<file path="config.mk">
export PLATFORM = asap7
export DESIGN_NAME = lsu_align
export DESIGN_NICKNAME = d
export VERILOG_FILES = /design/src/rtl/lsu_align.sv
export SDC_FILE = /design/constraint.sdc
export NUM_CORES = 1
export LEC_CHECK = 0
export BUFFER_PORTS_ARGS = -buffer_cell BUFx3_ASAP7_75t_R
export CAP_MARGIN = 40
export CORE_ASPECT_RATIO = 1.25
export CORE_UTILIZATION = 35
export CORNER = BC
export CTS_BUF_LIST = BUFx2_ASAP7_75t_R
export CTS_CLUSTER_SIZE = 28
export DETAILED_ROUTE_END_ITERATION = 10
export GPL_TIMING_DRIVEN = 0
export PLACE_DENSITY = 0.55
export SYNTH_ARGS = -nofsm -noshare
export SYNTH_HDL_FRONTEND = slang
export SYNTH_SLANG_ARGS = --single-unit
</file>
<file path="constraint.sdc">
# times in ps, capacitances in fF
create_clock -name clock -period 660 [get_ports clock]
set_input_delay 66 -clock clock [delete_from_list [all_inputs] [get_ports clock]]
set_output_delay 66 -clock clock [all_outputs]
set_load 5 [all_outputs]
</file>
<file path="src/rtl/lsu_align.sv">
// lsu_align: load/store alignment unit between the core datapath and the
// data-memory port. It turns byte/half/word/double accesses at any byte
// address into bus-word-aligned beats with byte-lane masks, and splits an
// access that crosses a bus-word boundary into two beats separated by one
// idle cycle. Loads return sign- or zero-extended data, or an error.
//
// Ports:
//   clock, reset              single clock, synchronous active-high reset
//   req_valid/req_ready       core request handshake (ready only in IDLE)
//   req_wen, req_addr,        store flag, byte address,
//   req_size, req_signed,     size code (0 B, 1 H, 2 W, 3 D), sign-extend flag,
//   req_wdata                 right-justified store data
//   resp_valid/err/rdata      one-cycle completion pulse with status and data
//   mem_reqValid, mem_addr,   bus request level and aligned address,
//   mem_wen, mem_wdata,       store beat flag, lane-positioned data,
//   mem_wmask                 byte enables (zero on loads)
//   mem_respValid, mem_rdata  one-cycle bus completion with the full bus word
module lsu_align #(
    parameter int XLEN           = 32,
    parameter bit MISALIGN_SPLIT = 1'b1
) (
    input  logic            clock,
    input  logic            reset,
    input  logic            req_valid,
    output logic            req_ready,
    input  logic            req_wen,
    input  logic [XLEN-1:0] req_addr,
    input  logic [1:0]      req_size,
    input  logic            req_signed,
    input  logic [XLEN-1:0] req_wdata,
    output logic            resp_valid,
    output logic            resp_err,
    output logic [XLEN-1:0] resp_rdata,
    output logic            mem_reqValid,
    output logic [XLEN-1:0] mem_addr,
    output logic            mem_wen,
    output logic [XLEN-1:0] mem_wdata,
    output logic [XLEN/8-1:0] mem_wmask,
    input  logic            mem_respValid,
    input  logic [XLEN-1:0] mem_rdata
);

    localparam int B  = XLEN / 8;
    localparam int OB = $clog2(B);

    typedef enum logic [2:0] {IDLE, BEAT0, GAP, BEAT1, DONE} state_e;

    // Byte-lane mask across two bus words: n ones shifted up by the offset.
    function automatic logic [2*B-1:0] lane_mask(input logic [OB-1:0] off,
                                                 input logic [1:0]    size);
        logic [2*B-1:0] ones;
        ones = '0;
        for (int i = 0; i < 2 * B; i++) begin
            if (i < (1 << size)) ones[i] = 1'b1;
        end
        return ones << off;
    endfunction

    // Right-justify the addressed bytes of {hi, lo} and extend to XLEN.
    // The field is pushed to the top and shifted back down, arithmetically
    // when signed; a field as wide as XLEN gets a zero shift (no extension).
    function automatic logic [XLEN-1:0] load_extend(input logic [2*XLEN-1:0] pair,
                                                    input logic [OB-1:0]     off,
                                                    input logic [1:0]        size,
                                                    input logic              sgn);
        logic [2*XLEN-1:0]      sh;
        logic [XLEN-1:0]        up;
        logic signed [XLEN-1:0] tmp;
        logic [XLEN-1:0]        res;
        int                     nbits;
        int                     amt;
        sh    = pair >> {off, 3'b000};
        nbits = 8 << size;
        amt   = (nbits >= XLEN) ? 0 : XLEN - nbits;
        up    = sh[XLEN-1:0] << amt;
        if (sgn) begin
            tmp = $signed(up);
            tmp = tmp >>> amt;
            res = tmp;
        end else begin
            res = up >> amt;
        end
        return res;
    endfunction

    // Transaction state and latched request fields
    state_e            state_q, state_d;
    logic              wen_q, wen_d;
    logic              sgn_q, sgn_d;
    logic [1:0]        size_q, size_d;
    logic [OB-1:0]     off_q, off_d;
    logic              split_q, split_d;
    logic              err_q, err_d;
    logic [XLEN-1:0]   base_q, base_d;
    logic [2*XLEN-1:0] wdata2_q, wdata2_d;
    logic [2*B-1:0]    mask2_q, mask2_d;
    logic [XLEN-1:0]   lo_q, lo_d;
    logic [XLEN-1:0]   hi_q, hi_d;

    // Registered outputs
    logic              req_ready_q, req_ready_d;
    logic              resp_valid_q, resp_valid_d;
    logic              resp_err_q, resp_err_d;
    logic [XLEN-1:0]   resp_rdata_q, resp_rdata_d;
    logic              mem_reqValid_q, mem_reqValid_d;
    logic [XLEN-1:0]   mem_addr_q, mem_addr_d;
    logic              mem_wen_q, mem_wen_d;
    logic [XLEN-1:0]   mem_wdata_q, mem_wdata_d;
    logic [B-1:0]      mem_wmask_q, mem_wmask_d;

    logic              req_split;

    // Split when the access runs past the end of the bus word.
    always_comb begin
        req_split = (int'(req_addr[OB-1:0]) + (1 << req_size)) > B;
    end

    // Next-state logic
    always_comb begin
        state_d  = state_q;
        wen_d    = wen_q;
        sgn_d    = sgn_q;
        size_d   = size_q;
        off_d    = off_q;
        split_d  = split_q;
        err_d    = err_q;
        base_d   = base_q;
        wdata2_d = wdata2_q;
        mask2_d  = mask2_q;
        lo_d     = lo_q;
        hi_d     = hi_q;

        case (state_q)
            IDLE: begin
                if (req_valid) begin
                    wen_d    = req_wen;
                    sgn_d    = req_signed;
                    size_d   = req_size;
                    off_d    = req_addr[OB-1:0];
                    split_d  = req_split;
                    base_d   = {req_addr[XLEN-1:OB], {OB{1'b0}}};
                    wdata2_d = {{XLEN{1'b0}}, req_wdata} << {req_addr[OB-1:0], 3'b000};
                    mask2_d  = lane_mask(req_addr[OB-1:0], req_size);
                    lo_d     = '0;
                    hi_d     = '0;
                    err_d    = (req_size == 2'd3 && XLEN == 32) ||
                               (req_split && !MISALIGN_SPLIT);
                    state_d  = err_d ? DONE : BEAT0;
                end
            end
            BEAT0: begin
                if (mem_respValid) begin
                    lo_d    = mem_rdata;
                    state_d = split_q ? GAP : DONE;
                end
            end
            GAP: state_d = BEAT1;
            BEAT1: begin
                if (mem_respValid) begin
                    hi_d    = mem_rdata;
                    state_d = DONE;
                end
            end
            DONE: state_d = IDLE;
            default: state_d = IDLE;
        endcase
    end

    // Output next values, derived from the next state so every output is a flop
    always_comb begin
        req_ready_d    = (state_d == IDLE);
        resp_valid_d   = (state_d == DONE);
        resp_err_d     = (state_d == DONE) && err_d;
        resp_rdata_d   = '0;
        mem_reqValid_d = 1'b0;
        mem_addr_d     = '0;
        mem_wen_d      = 1'b0;
        mem_wdata_d    = '0;
        mem_wmask_d    = '0;

        if (state_d == DONE && !err_d && !wen_d) begin
            resp_rdata_d = load_extend({hi_d, lo_d}, off_d, size_d, sgn_d);
        end

        if (state_d == BEAT0) begin
            mem_reqValid_d = 1'b1;
            mem_addr_d     = base_d;
            mem_wen_d      = wen_d;
            if (wen_d) begin
                mem_wdata_d = wdata2_d[XLEN-1:0];
                mem_wmask_d = mask2_d[B-1:0];
            end
        end else if (state_d == BEAT1) begin
            mem_reqValid_d = 1'b1;
            mem_addr_d     = base_d + XLEN'(B);
            mem_wen_d      = wen_d;
            if (wen_d) begin
                mem_wdata_d = wdata2_d[2*XLEN-1:XLEN];
                mem_wmask_d = mask2_d[2*B-1:B];
            end
        end
    end

    // Stage boundary: all state and outputs
    always_ff @(posedge clock) begin
        if (reset) begin
            state_q        <= IDLE;
            wen_q          <= 1'b0;
            sgn_q          <= 1'b0;
            size_q         <= '0;
            off_q          <= '0;
            split_q        <= 1'b0;
            err_q          <= 1'b0;
            base_q         <= '0;
            wdata2_q       <= '0;
            mask2_q        <= '0;
            lo_q           <= '0;
            hi_q           <= '0;
            req_ready_q    <= 1'b1;
            resp_valid_q   <= 1'b0;
            resp_err_q     <= 1'b0;
            resp_rdata_q   <= '0;
            mem_reqValid_q <= 1'b0;
            mem_addr_q     <= '0;
            mem_wen_q      <= 1'b0;
            mem_wdata_q    <= '0;
            mem_wmask_q    <= '0;
        end else begin
            state_q        <= state_d;
            wen_q          <= wen_d;
            sgn_q          <= sgn_d;
            size_q         <= size_d;
            off_q          <= off_d;
            split_q        <= split_d;
            err_q          <= err_d;
            base_q         <= base_d;
            wdata2_q       <= wdata2_d;
            mask2_q        <= mask2_d;
            lo_q           <= lo_d;
            hi_q           <= hi_d;
            req_ready_q    <= req_ready_d;
            resp_valid_q   <= resp_valid_d;
            resp_err_q     <= resp_err_d;
            resp_rdata_q   <= resp_rdata_d;
            mem_reqValid_q <= mem_reqValid_d;
            mem_addr_q     <= mem_addr_d;
            mem_wen_q      <= mem_wen_d;
            mem_wdata_q    <= mem_wdata_d;
            mem_wmask_q    <= mem_wmask_d;
        end
    end

    assign req_ready    = req_ready_q;
    assign resp_valid   = resp_valid_q;
    assign resp_err     = resp_err_q;
    assign resp_rdata   = resp_rdata_q;
    assign mem_reqValid = mem_reqValid_q;
    assign mem_addr     = mem_addr_q;
    assign mem_wen      = mem_wen_q;
    assign mem_wdata    = mem_wdata_q;
    assign mem_wmask    = mem_wmask_q;

endmodule

</file>
==> Word-level counts from Yosys, hierarchy flattened <==
Cells that the tools add are included.
{ "op_classes": {"n_reduce_logical": 9, "magnitude_cmp": 10, "muxes": 68, "n_eq_ne": 7, "n_bitwise": 1, "shift": 8, "n_addsub": 3} }
{ "ops": {"columns": ["op", "count"], "rows": [
  ["$mux 32", 14],
  ["$lt 4x32->1 const A", 4],
  ["$mux 64", 2],
  ["$pmux 32 s2", 2],
  ["$lt 3x32->1 const A", 2],
  ["$shl 32x5->64", 1],
  ["$shr 64x5->32", 1],
  ["$mux 1", 34],
  ["$add 3x32->32", 1],
  ["$add 32x3->32 const B", 1],
  ["$ge 32x7->1 const B", 1],
  ["$gt 32x4->1 const B", 1],
  ["$lt 1x32->1 const A", 1],
  ["$lt 2x32->1 const A", 1],
  ["$shl 1x2->32 const A", 1],
  ["$shl 32x32->32", 1],
  ["$shl 4x2->32 const A", 1],
  ["$shr 32x32->32", 1],
  ["$sshr 32x32->32", 1],
  ["$sub 7x32->32 const A", 1],
  ["$mux 4", 4],
  ["$mux 8", 2],
  ["$mux 3", 5],
  ["$pmux 3 s4", 1],
  ["other kinds (12)", 22]
]} }
{ "totals": {"wordCells": 127, "ff_bits": 284, "input_bits": 104} }

==> Logic depth before layout (Yosys ltp) <==
Gate-level depths: netlist (run 1).
{ "logic_depth": {"depth_word": 11, "mapped_depth": 11, "depth_no_buf": 7} }

==> Worst setup path before layout (run 1) <==
Ideal clock, no wire load.
{ "synth_timing": {"path_type": "input port to flip-flop", "start": "input mem_respValid", "end": "register resp_rdata_q[29], in the netlist resp_rdata[29]", "n_path_buf": 2, "path_stages": 8, "t_required_ps": 644.8, "setup_slack_ps": 372.2, "arrival_ps": 272.6, "setup_ps": 15.2, "cell_sequence": "BUFx2 > OR4x1 > AO21x1 > AO32x1 > OA222x2 > NOR2x2 > BUFx2 > OA31x2"} }
{ "synth_between": {"elab_chain_cells": 7} }
{ "synth_rtl": {"columns": ["element", "line", "source"], "rows": [
  ["start, declared", "39", "input logic mem_respValid,"],
  ["parallel branches: the longest is 7 deep, another holds $shr 64x5->32", null, null],
  ["end signal, assigned", "244", "resp_rdata_q <= resp_rdata_d;"],
  ["end, declared", "104", "logic [XLEN-1:0] resp_rdata_q, resp_rdata_d;"]
]} }
Several ways; the timed one is not identified.
A chain may end at the register's enable or synchronous reset.

==> Final worst setup path (run 1) <==
{ "layout_timing": {"start": "register state_q[2]", "end": "register mem_addr_q[20], in the netlist mem_addr[20]"} }
{ "layout_between": {"elab_chain_cells": 5} }
{ "layout_rtl": {"columns": ["element", "line", "source"], "rows": [
  ["start, declared", "87", "state_e state_q, state_d;"],
  ["start signal, assigned", "229", "state_q <= state_d;"],
  ["$logic_not 3->1 (tied with other cells)", "133", "case (state_q)"],
  ["$mux 32 or $pmux 3 s4 (tied branches)", "133", null],
  ["$add 32x3->32 or $eq 3x2->1 (tied branches)", "195, 193", null],
  ["$mux 32", "193", "end else if (state_d == BEAT1) begin"],
  ["$mux 32 *", "185", "if (state_d == BEAT0) begin"],
  ["end signal, assigned", "246", "mem_addr_q <= mem_addr_d;"],
  ["end, declared", "106", "logic [XLEN-1:0] mem_addr_q, mem_addr_d;"]
]} }
Mark *: on every way between the ends. The rest lies on a longest branch, timed or not.

==> metrics.md, run 1 <==
| Metric | Value |
|---|---|
| Core area | around 550 sq um |
| Largest net degree at the start of global routing | 14 |
| DRT iter0 DRCs | 364 |
| CTS Sinks | 274 |
| Crit path largest cell delay | 41 ps |
| Crit path time final | 301 ps |
| Net Count, Synth | about 1600 |
| Pint | 0.944 mW |
| Hold endpoint | sgn_q |
| Post-CTS setup buffers | 0 |
| DRT antenna net count | 0 |
| WP data required | 728 ps |
| Tightest Hold Check Type | input port to flip-flop |
| Mapped Area | a little under 200 sq um |
| Status | finished clean |
| Syn Inst Count | ~1500 |
| Critical path class | flip-flop to flip-flop |
| R2R Path Start | state_q[2] |
| DRT Wirelength | between 5 and 6 mm |
| Worst Hold Depth | 4 |
| Max Slew Vio Count | 0 |
| M2 usage in global routing | around 22% |
| Logic gate share of total power | a little under a quarter |
| Die width | ~23 um |
| R2r setup slk | approximately 360 ps |
| Max Fanout on Critical Path | 10 |
| Reg2Reg Depth | 10 |
| Top_reg_cell synth | DFFHQNx1 |
| H-tree levels | 2 |
| Skew final | about 7.8 ps |
| Max Freq | ~3300 MHz |
| Clock power frac | around 28% |
| CP top delay family | simple AND/OR/NAND/NOR gates |
| Final Util | roughly two fifths |
| Initial Util | a little over a third |
| Drt wl/cell | ~2.9 um |
| Non-Filler Instances | between 1500 and 2000 |
| Sequential power share | between 40% and 50% |
| Row cnt | 97 |
| Setup crit end kind | flip-flop |
| Hold Fails Final Rpt | 0 |
| Slew HR | just over 80% |
| Crit path DAT | ~370 ps |
| CTS buffer count | between 40 and 50 |
| CTS Buffer Depth | 3 |
| RSZ-0062 raised after global routing | no |
| Die H | 28.4 um |
| M4 Usage GRT | under 10% |
| Clock Pin Slew Worst Setup and Hold Paths | between 20 and 25 ps |
| Fraction of registers with async set/reset | 0% |
| First-pass GRT wire length | ~8.3 mm |
| Final Total Pwr | roughly 1.4 mW |
| Distinct cells, synth | 44 |
| HPWL after DPL | between 4 and 5 mm |
| First drt pass iteration count | 4 |
| IO buf count | 203 |
| Nets | around 1900 |
| Antenna diode count | 0 |
| Post-route DRC | 0 |
| Layout cell share with drive strength beyond 1 | roughly 43% |
| Drt via density | about 7.6 |
| Slew @ Worst Pin | ~60 ps |
| Gr ovfl total | 0 |
| Power Density | 6180 nW/um^2 |
| Max_cap viols | 0 |
| Final setup TNS | 0 ps |
| Yosys reg bits | around 270 |
| Syn. warnings | 1 |
| Final setup fails | 0 |
| Buf+Inv Stages, Crit Path | 3 |
| Post-synthesis sequential area ratio | around two fifths |
| Critical path, cell by cell | BUFx6f > NAND2x1 > OR3x1 > BUFx3 > BUFx2 > OAI21x1 > AND4x1 > AND3x1 > XNOR2x2 > AND2x2 |
| TritonCTS clock tree | built |
| Area Growth Syn to Fin | 15.6% |
| Sw frac | between 30% and 40% |
| GRT busiest layer | M2 |
| Clock Latency Late Sink | a little under 80 ps |
| Vias in the first global route | about 13000 |
| GPL Wtd Cong | approximately 0.6 |
| Psw | 0.451 mW |
| HP Start | req_signed |
| Slowest cell on the critical path | AND4x1 |
| Mapped Avg Cell Area | ~0.13 sq um |
| Leak | 141 nW |
| Gr usage total | about a tenth |
| I/O pin cnt | roughly 210 |
| Vias | 15100 |
| Global-route track usage on M3 | about 22% |
| Die area | ~660 sq um |
| Worst setup SP type | flip-flop |
| Max VDD drop | ~1.5 mV |
| Final worst-path cycle share | between 40% and 50% |
| Root Driver | BUFx2 |
| Placed Cells | ~1900 |
| RR Endpoint | mem_addr[20] |
==> power groups by stage <==
stage	clock (mW)	sequential [mW]	combinational, mW
finish	0.391	0.673	0.331
global route	0.422	0.674	0.342
CTS	0.398	0.673	0.329
detailed placement	0	0.698	0.327
global placement	0	0.697	0.326
floorplan	0	0.696	0.247
==> worst max path at each step <==
stage                   from  slack, ps              to  depth (start not counted)
2_1_floorplan  mem_respValid        372  resp_rdata[29]                          8
3_3_place_gp       req_valid        339  resp_rdata[30]                         11
3_5_place_dp       req_valid        339  resp_rdata[30]                         11
4_1_cts           state_q[2]        363    mem_addr[20]                         10
5_1_grt           state_q[2]        352    mem_addr[20]                         10
6_report          state_q[2]        359    mem_addr[20]                         10
==> cells in the mapped netlist, types with 31 or more instances <==
| cell | instances | area [sq um] |
|---|---|---|
| AND2x2 | 120 | 10.5 |
| NOR2x1 | 99 | 8.66 |
| AND3x1 | 45 | 3.94 |
| AO32x1 | 60 | 7.00 |
| OA21x2 | 93 | 9.49 |
| OR3x1 | 31 | 2.71 |
| BUFx2 | 105 | 7.65 |
| NAND2x1 | 91 | 7.96 |
| INVx1 | 200 | 8.75 |
| AO21x1 | 48 | 4.20 |
| DFFHQNx1 | 274 | 79.9 |
| OA211x2 | 71 | 8.28 |
==> timing repair <==
item | 4_1_cts | 5_1_grt
gates resized for setup | 0 | 0
endpoints found under the hold margin | 7 | 6
hold buffers | 7 | 6
==> flip-flops by register name, summed over array words and instances, names as in the netlist, 2 cells and up <==
| signal | cells |
|---|---|
| wdata2_q | 64 |
| state_q | 3 |
| resp_rdata | 32 |
| base_q | 32 |
| hi_q | 24 |
| lo_q | 32 |
| mem_wmask | 4 |
| off_q | 2 |
| mem_wdata | 32 |
| mem_addr | 32 |
| size_q | 2 |
| mask2_q | 8 |
==> worst register-to-register path: cells and delay by family (launching register included) <==
family | cells | stage delay (ps)
buffers and inverters | 3 | 69
DFF | 1 | 41
xor gates and xnor gates | 1 | 27
AOI/OAI and AO/OA | 1 | 26
and+or+nand+nor | 5 | 129
==> metal layers <==
metal / wire, um / vias up / part of all wire [%]
M5: 218 / 0 / 3.8
M2: 2150 / 8334 / 37
M1: - / 5667 / -
M4: 516 / 197 / 8.9
M3: 2930 / 917 / 50
M7: 0 / - / 0
M6: 0 / 0 / 0
==> cell usage in the layout, fill, tap and decap left out, types with 2 or more instances in the layout <==
cell	Yosys	routed
INVx2	2	17
OAI22x1	3	3
OR3x1	31	31
OR4x1	5	5
AOI211x1	30	30
AOI221x1	2	2
BUFx6f	5	5
AO221x1	29	29
AO21x1	48	48
AND2x2	120	120
BUFx3	10	213
OR5x1	5	5
AND3x1	45	45
AND5x1	3	3
OAI21x1	17	17
XNOR2x2	10	10
INVx1	200	200
AO31x2	2	2
OR2x2	7	7
NOR2x1	99	99
AND4x1	9	9
AO22x1	21	21
BUFx2	105	185
AO32x1	60	60
AOI21x1	17	17
OA31x2	16	16
NOR3x1	2	2
NAND2x1	91	91
NAND3x1	11	11
DFFHQNx1	274	274
OA211x2	71	71
INVx4	0	2
OA21x2	93	93
INVx3	0	2
AOI22x1	21	21
OA22x2	15	15
==> area by class of cell <==
| class | instances | area [sq um] |
|---|---|---|
| Tap cell | 194 | 5.66 |
| Clock buffer | 67 | 4.88 |
| Clock inverter | 19 | 1.20 |
| Timing Repair Buffer | 216 | 18.7 |
| Buffer | 122 | 9.64 |
| Multi-Input combinational cell | 891 | 96.8 |
| Inverter | 202 | 8.86 |
| Fill cell | 2827 | 326 |
| Sequential cell | 274 | 79.9 |
==> metrics by stage <==
step / setup WS, ps / hold WS, ps / instance area (sq um)
after floorplan: 372 / 33.8 / 195
after global placement: 339 / 34.5 / 219
after global routing: 352 / 0.803 / 226
final: 359 / 10.6 / 226
after CTS: 363 / 0.248 / 225
after detailed placement: 339 / 34.6 / 219
==> kinds of logic (layout without fill, tap and decap cells) <==
group | after synthesis | in the layout | share of synthesized area [%]
AOI/OAI and AO/OA | 448 | 448 | 28.5
buffers and inverters | 324 | 626 | 9.48
and+or+nand+nor | 432 | 432 | 20.2
xor gates and xnor gates | 11 | 11 | 0.904
DFF | 274 | 274 | 40.9
(Power assumes the default switching activity.)
==> run 2, diff against run 1 <==
clock period = 291 ps   (was 660 ps; I/O delays follow)
==> run 2 against run 1 <==
Effect of this change: combinational power increased to 2.6 times the previous value; critical path depth unchanged; fmax increased by 5.1%; sequential cell count unchanged; utilization increased by 4.0 points; sequential power increased by 130%; cell area increased by 9.7%; largest cell class unchanged; first-iteration DRC count unchanged; die area unchanged; register-to-register slack got worse by 350 ps.
==> metrics.md, run 2 (synthesis results as in run 1) <==
| Metric | Value |
|---|---|
| Logic gate share of total power | 26.0% (+2.3 points) |
| Slew @ Worst Pin | 54.9 ps (-5.53 ps) |
| Psw | 1.05 mW (+130%) |
| Crit path DAT | 350 ps (-18 ps) |
| Final setup fails | 0 (unchanged) |
| Gr usage total | 10.9% (+0.57 points) |
| Max_cap viols | 0 (unchanged) |
| Post-route DRC | 0 (unchanged) |
| Max FFs per register | 64 (unchanged) |
| Largest Register | wdata2_q |
| DR WL M4 | 537 um (+4.1%) |
| Clock Pin Slew Worst Setup and Hold Paths | 21 ps (about the same) |
| R2R Path Start | state_q[2] |
| Slew HR | 82.8% (+1.7 points) |
| Die H | 28.4 um (unchanged) |
| Sw frac | 32.2% (-0.092 points) |
| Leak | 156 nW (+10%) |
| Die area | 657 sq um (unchanged) |
| Root Driver | BUFx2 |
| Clock Latency Late Sink | 79 ps (about the same) |
| HPWL after DPL | 4.46 mm (unchanged) |
| CTS Buffer Depth | 3 (unchanged) |
| Core area | 552 sq um (unchanged) |
| WP data required | 355 ps (-373 ps) |
| Drt via density | 7.19 (-5.6%) |
| CTS Sinks | 274 (unchanged) |
| Non-Filler Instances | 2278 (+15%) |
| Commonest non-fill, non-tap cells in the layout | BUFx2 (466), DFFHQNx1 (274), BUFx3 (222), INVx1 (200), AND2x2 (120) |
| Routed M3 length | 3.12 mm (+6.5%) |
| Vias | 16400 (+8.3%) |
| RR Endpoint | mem_wdata[14] |
| Largest net degree at the start of global routing | 14 (unchanged) |
| TritonCTS clock tree | built |
| DRT Wirelength | 6.12 mm (+5.4%) |
| Max VDD drop | 3.65 mV (+150%) |
| RSZ-0062 raised after global routing | no |
| Status | finished clean |
| Reg2Reg Depth | 10 (unchanged) |
| Critical path class | flip-flop to flip-flop |
| Initial Util | 35.4% (unchanged) |
| Die width | 23.1 um (unchanged) |
| GPL Wtd Cong | 0.602 (unchanged) |
| Setup crit end kind | flip-flop |
| Max Slew Vio Count | 0 (unchanged) |
| Placed Cells | 1886 (unchanged) |
| Nets | 2152 (+16%) |
| Most common cell after layout, fill and taps aside | BUFx2 |
| R2r setup slk | 5 ps (-355 ps) |
| Drt wl/cell | 2.69 um (-8.2%) |
| CTS buffer count | 48 (unchanged) |
| H-tree levels | 2 (unchanged) |
| Row cnt | 97 (unchanged) |
| Critical path destination | mem_wdata[14] |
| Gr ovfl total | 0 (unchanged) |
| Tightest Hold Check Type | input port to flip-flop |
| Vias in the first global route | 14900 (+11%) |
| First drt pass iteration count | 4 (unchanged) |
| First-pass GRT wire length | 8.79 mm (+6.6%) |
| DRT antenna net count | 0 (unchanged) |
| Layout cell share with drive strength beyond 1 | 51.2% (+8.3 points) |
| Max Freq | 3490 MHz (+5.1%) |
| DRT iter0 DRCs | 364 (unchanged) |
| Hold Fails Final Rpt | 0 (unchanged) |
| Final Total Pwr | 3.26 mW (+130%) |
| Area Growth Syn to Fin | 26.8% |
| Max Fanout on Critical Path | 10 (unchanged) |
| Clock power frac | 27.2% (-0.8 points) |
| WL M2 | 2.23 mm (+4.1%) |
| Pint | 2.21 mW (+130%) |
| Worst setup SP type | flip-flop |
| Antenna diode count | 0 (unchanged) |
| Setup crit start | state_q[2] |
| Sequential power share | 46.8% (-1.5 points) |
| Crit path time final | 286 ps (-14.5 ps) |
| Power Density | 13200 nW/um^2 (+110%) |
| Final worst-path cycle share | 98.4% (+53 points) |
| Top layer in use | M5 |
| I/O pin cnt | 209 (unchanged) |
| IO buf count | 203 (unchanged) |
| Skew final | 8.25 ps (+0.399 ps) |
-- run 2: how the worst min path moves through the flow --
| stage | from | to | slack [ps] | depth (start not counted) |
|---|---|---|---|---|
| finish | reset | wdata2_q[16] | 7 | 5 |
| global route | req_addr[28] | base_q[28] | 0.0006 | 6 |
| CTS | req_wdata[22] | wdata2_q[38] | 0.01 | 4 |
| detailed placement | wdata2_q[56] | wdata2_q[56] | 35 | 1 |
| global placement | wdata2_q[61] | wdata2_q[61] | 35 | 1 |
| floorplan | mem_rdata[1] | lo_q[1] | 33 | 2 |
-- run 2: repair_timing --
item	in CTS	in global routing
endpoints found under the hold margin	212	45
pin swaps	0	2
gates resized for setup	6	12
hold buffers	263	40
setup buffers	0	4
setup endpoints to repair	21	41
-- run 2: final cells by class --
cell class,instances,area (sq um)
timing repair buffer,510,40.2
buffer,121,9.80
clock inverter,19,1.20
tap,194,5.66
inverter,202,8.86
sequential,274,79.9
fill,2895,304
multi-input combinational,891,97.1
clock buffer,67,4.88
-- run 2: metrics by stage --
step | instance area, sq um | TNS [ps] | utilization [%] | setup slack, ps | hold slack [ps]
global placement | 219 | -16.6 | 39.6 | -5.26 | 34.5
global route | 248 | 0 | 44.9 | 0.593 | 0.000625
finish | 248 | 0 | 44.9 | 4.62 | 7.33
CTS | 244 | 0 | 44.2 | 0.522 | 0.0143
floorplan | 195 | 0 | - | 20.3 | 33.1
detailed placement | 219 | -17.4 | 39.6 | -5.67 | 34.6
-- run 2: power groups by stage --
stage	Sequential (mW)	Combinational (mW)	Clock, mW
3_5_place_dp	1.58	0.741	0
2_1_floorplan	1.58	0.560	0
4_1_cts	1.53	0.827	0.902
3_3_place_gp	1.58	0.740	0
6_report	1.53	0.848	0.889
5_1_grt	1.53	0.877	0.959
-- run 2: worst max-delay path, cell delays in order (launching register included) --
cell and delay, ps:
DFFHQNx1 41, BUFx6f 17, AND4x2 33, BUFx6f 19, BUFx12f 17, BUFx3 23
NAND2x1 15, OAI21x1 11, AND3x2 34, BUFx2 28, AO32x1 24
-- run 2: routing by layer --
layer / up-vias / GRT usage, %
M1: 6253 / -
M2: 8858 / 23.3
M3: 1046 / 23.8
M4: 219 / 2.97
M5: 0 / 2.78
M6: 0 / 0
M7: - / 0
==> run 3, diff against run 2 <==
CTS_CLUSTER_SIZE = 12   (was 28)
PLACE_DENSITY = 0.57   (was 0.55)
clock period = 230 ps   (was 291 ps; I/O delays follow)
==> run 3 against run 2 <==
Effect of this change: the run now ends with negative setup slack unresolved; sequential share of layout area is 1.5 points lower; register-to-register slack lost 50 ps; clock power up 20%; critical endpoint is now mem_addr[26]; largest cell class unchanged; largest power group unchanged.
==> metrics.md, run 3 (synthesis results as in run 1) <==
| Metric | Value |
|---|---|
| Max Fanout on Critical Path | 7 (-3) |
| Max FFs per register | 64 (unchanged) |
| First-pass GRT wire length | 8.91 mm (+1.3%) |
| Slowest cell on the critical path | DFFHQNx1 |
| Reg area | 79.9 sq um (unchanged) |
| GPL Wtd Cong | 0.612 (+1.7%) |
| Slew HR | 82.3% (-0.54 points) |
| Fill cells | 2803 (-3.2%) |
| CTS Sinks | 274 (unchanged) |
| Tightest Hold Check Type | input port to flip-flop |
| Final setup fails | 98 (+98) |
| Max VDD drop | 5.57 mV (+53%) |
| I/O pin cnt | 209 (unchanged) |
| Crit path time final | 276 ps (-10.6 ps) |
| Crit path DAT | 342 ps (-8 ps) |
| HPWL after DPL | 4.42 mm (-0.93%) |
| DRT antenna net count | 0 (unchanged) |
| Die area | 657 sq um (unchanged) |
| DRT Wirelength | 6.17 mm (+0.90%) |
| Status | finished with violations |
| WP data required | 296 ps (-59 ps) |
| CTS buffer count | 47 (-2.1%) |
| RSZ-0062 raised after global routing | yes |
| Leak | 169 nW (+8.6%) |
| Hold Fails Final Rpt | 0 (unchanged) |
| DR WL M4 | 549 um (+2.2%) |
| CTS Buffer Depth | 3 (unchanged) |
| Drt wl/cell | 2.61 um (-2.6%) |
| Most common cell after layout, fill and taps aside | BUFx2 |
| Non-Filler Instances | 2361 (+3.6%) |
| Final setup margin | -45.8 ps (-50.4 ps) |
| Final Util | 47.1% (+2.2 points) |
| Core area | 552 sq um (unchanged) |
| DRT iter0 DRCs | 346 (-4.9%) |
| Die H | 28.4 um (unchanged) |
| Skew final | 9.84 ps (+1.60 ps) |
| Antenna diode count | 0 (unchanged) |
| Critical path class | flip-flop to flip-flop |
| Initial Util | 35.4% (unchanged) |
| Die width | 23.1 um (unchanged) |
| Crit path largest cell delay | 41 ps (about the same) |
| Routed M3 length | 3.16 mm (+1.4%) |
| Max Slew Vio Count | 0 (unchanged) |
| Post-route DRC | 0 (unchanged) |
| TritonCTS clock tree | built |
| Power Density | 16100 nW/um^2 (+22%) |
| Root Driver | BUFx2 |
| First drt pass iteration count | 6 (+2) |
| Footprint of the multi-input gates | 98.7 sq um (+1.7%) |
| Commonest non-fill, non-tap cells in the layout | BUFx2 (466), DFFHQNx1 (274), BUFx3 (259), INVx1 (199), AND2x2 (117) |
| Drt via density | 7.04 (-2.1%) |
| Max Freq | 3630 MHz (+3.8%) |
| Vias in the first global route | 15600 (+4.4%) |
| Clock Pin Slew Worst Setup and Hold Paths | 21 ps (about the same) |
| Nets | 2242 (+4.2%) |
| Gr ovfl total | 0 (unchanged) |
| Worst setup SP type | flip-flop |
| Area Growth Syn to Fin | 33.1% |
| Max_cap viols | 0 (unchanged) |
| Vias | 16600 (+1.5%) |
| WL M2 | 2.20 mm (-1.6%) |
| Failing checks | negative setup slack |
| Layout cell share with drive strength beyond 1 | 54.3% (+3.1 points) |
| Placed Cells | 1886 (unchanged) |
| Final worst-path cycle share | 120% (+22 points) |
| Gr usage total | 11.0% (+0.10 points) |
| Largest net degree at the start of global routing | 14 (unchanged) |
| Critical path, cell by cell | BUFx6f > AND4x2 > BUFx6f > BUFx12f > AND3x1 > AO21x2 > AND5x2 > AND5x2 > XNOR2x2 > AND2x2 |
| Slew @ Worst Pin | 56.7 ps (+1.73 ps) |
| H-tree levels | 2 (unchanged) |
| Row cnt | 97 (unchanged) |
| Clock Latency Late Sink | 78 ps (about the same) |
| Setup crit end kind | flip-flop |
| Largest Register | wdata2_q |
| IO buf count | 203 (unchanged) |
-- run 3: power by group --
| group | internal, mW | switching [mW] |
|---|---|---|
| Combinational | 0.579 | 0.615 |
| Sequential | 1.90 | 0.0326 |
| Clock | 0.388 | 0.682 |
-- run 3: final timing paths --
path,start,to,slack (ps),cells after the start
setup / recovery,state_q[2],mem_addr[26],-46,10
hold / removal,mem_rdata[1],lo_q[1],8,7
setup reg to reg,state_q[2],mem_addr[26],-46,10
hold reg to reg,wdata2_q[58],wdata2_q[58],35,1
-- run 3: cell type report --
class                           instances  area share, %
Inverter                              202           3.42
Tap cell                              194           2.18
Buffer                                121           4.92
Timing Repair Buffer                  601           18.6
Sequential cell                       274           30.8
Clock inverter                         13          0.309
Multi-Input combinational cell        891           38.0
Clock buffer                           65           1.82
-- run 3: per-stage QoR --
step / instance area (sq um) / setup TNS (ps) / hold slack, ps / worst slack [ps] / power (mW)
after global placement: 220 / -4554 / 34.6 / -58.2 / 2.96
after detailed placement: 220 / -4502 / 34.6 / -57.6 / 2.96
final: 260 / -2762 / 8.04 / -45.8 / 4.20
after global routing: 260 / -3214 / 0.0212 / -50.0 / 4.31
after CTS: 257 / -2621 / 0.177 / -43.6 / 4.17
after floorplan: 197 / -1441 / 27.0 / -35.4 / 2.73
-- run 3: repair_timing --
item	4_1_cts	5_1_grt
gates cloned	5	0
endpoints found under the hold margin	235	15
endpoints found under the setup margin	153	151
gates resized for setup	79	29
hold buffers	326	15
pin swaps	29	22
setup buffers	41	11
-- run 3: per-layer routing --
layer	track usage (%)	up-vias	share of wire (%)
M7	0	-	0
M1	-	6423	-
M2	23.2	8967	36
M6	0	0	0
M4	2.68	219	8.9
M5	3.05	2	4.3
M3	24.3	1003	51
-- run 3: worst max-delay path: cells and delay by family, from the launching register on --
kind,cells,cell delay (ps)
AO/OA/AOI/OAI,1,15
XOR/XNOR,1,21
buffers and inverters,3,53
flip-flops,1,41
AND/OR/NAND/NOR,5,129
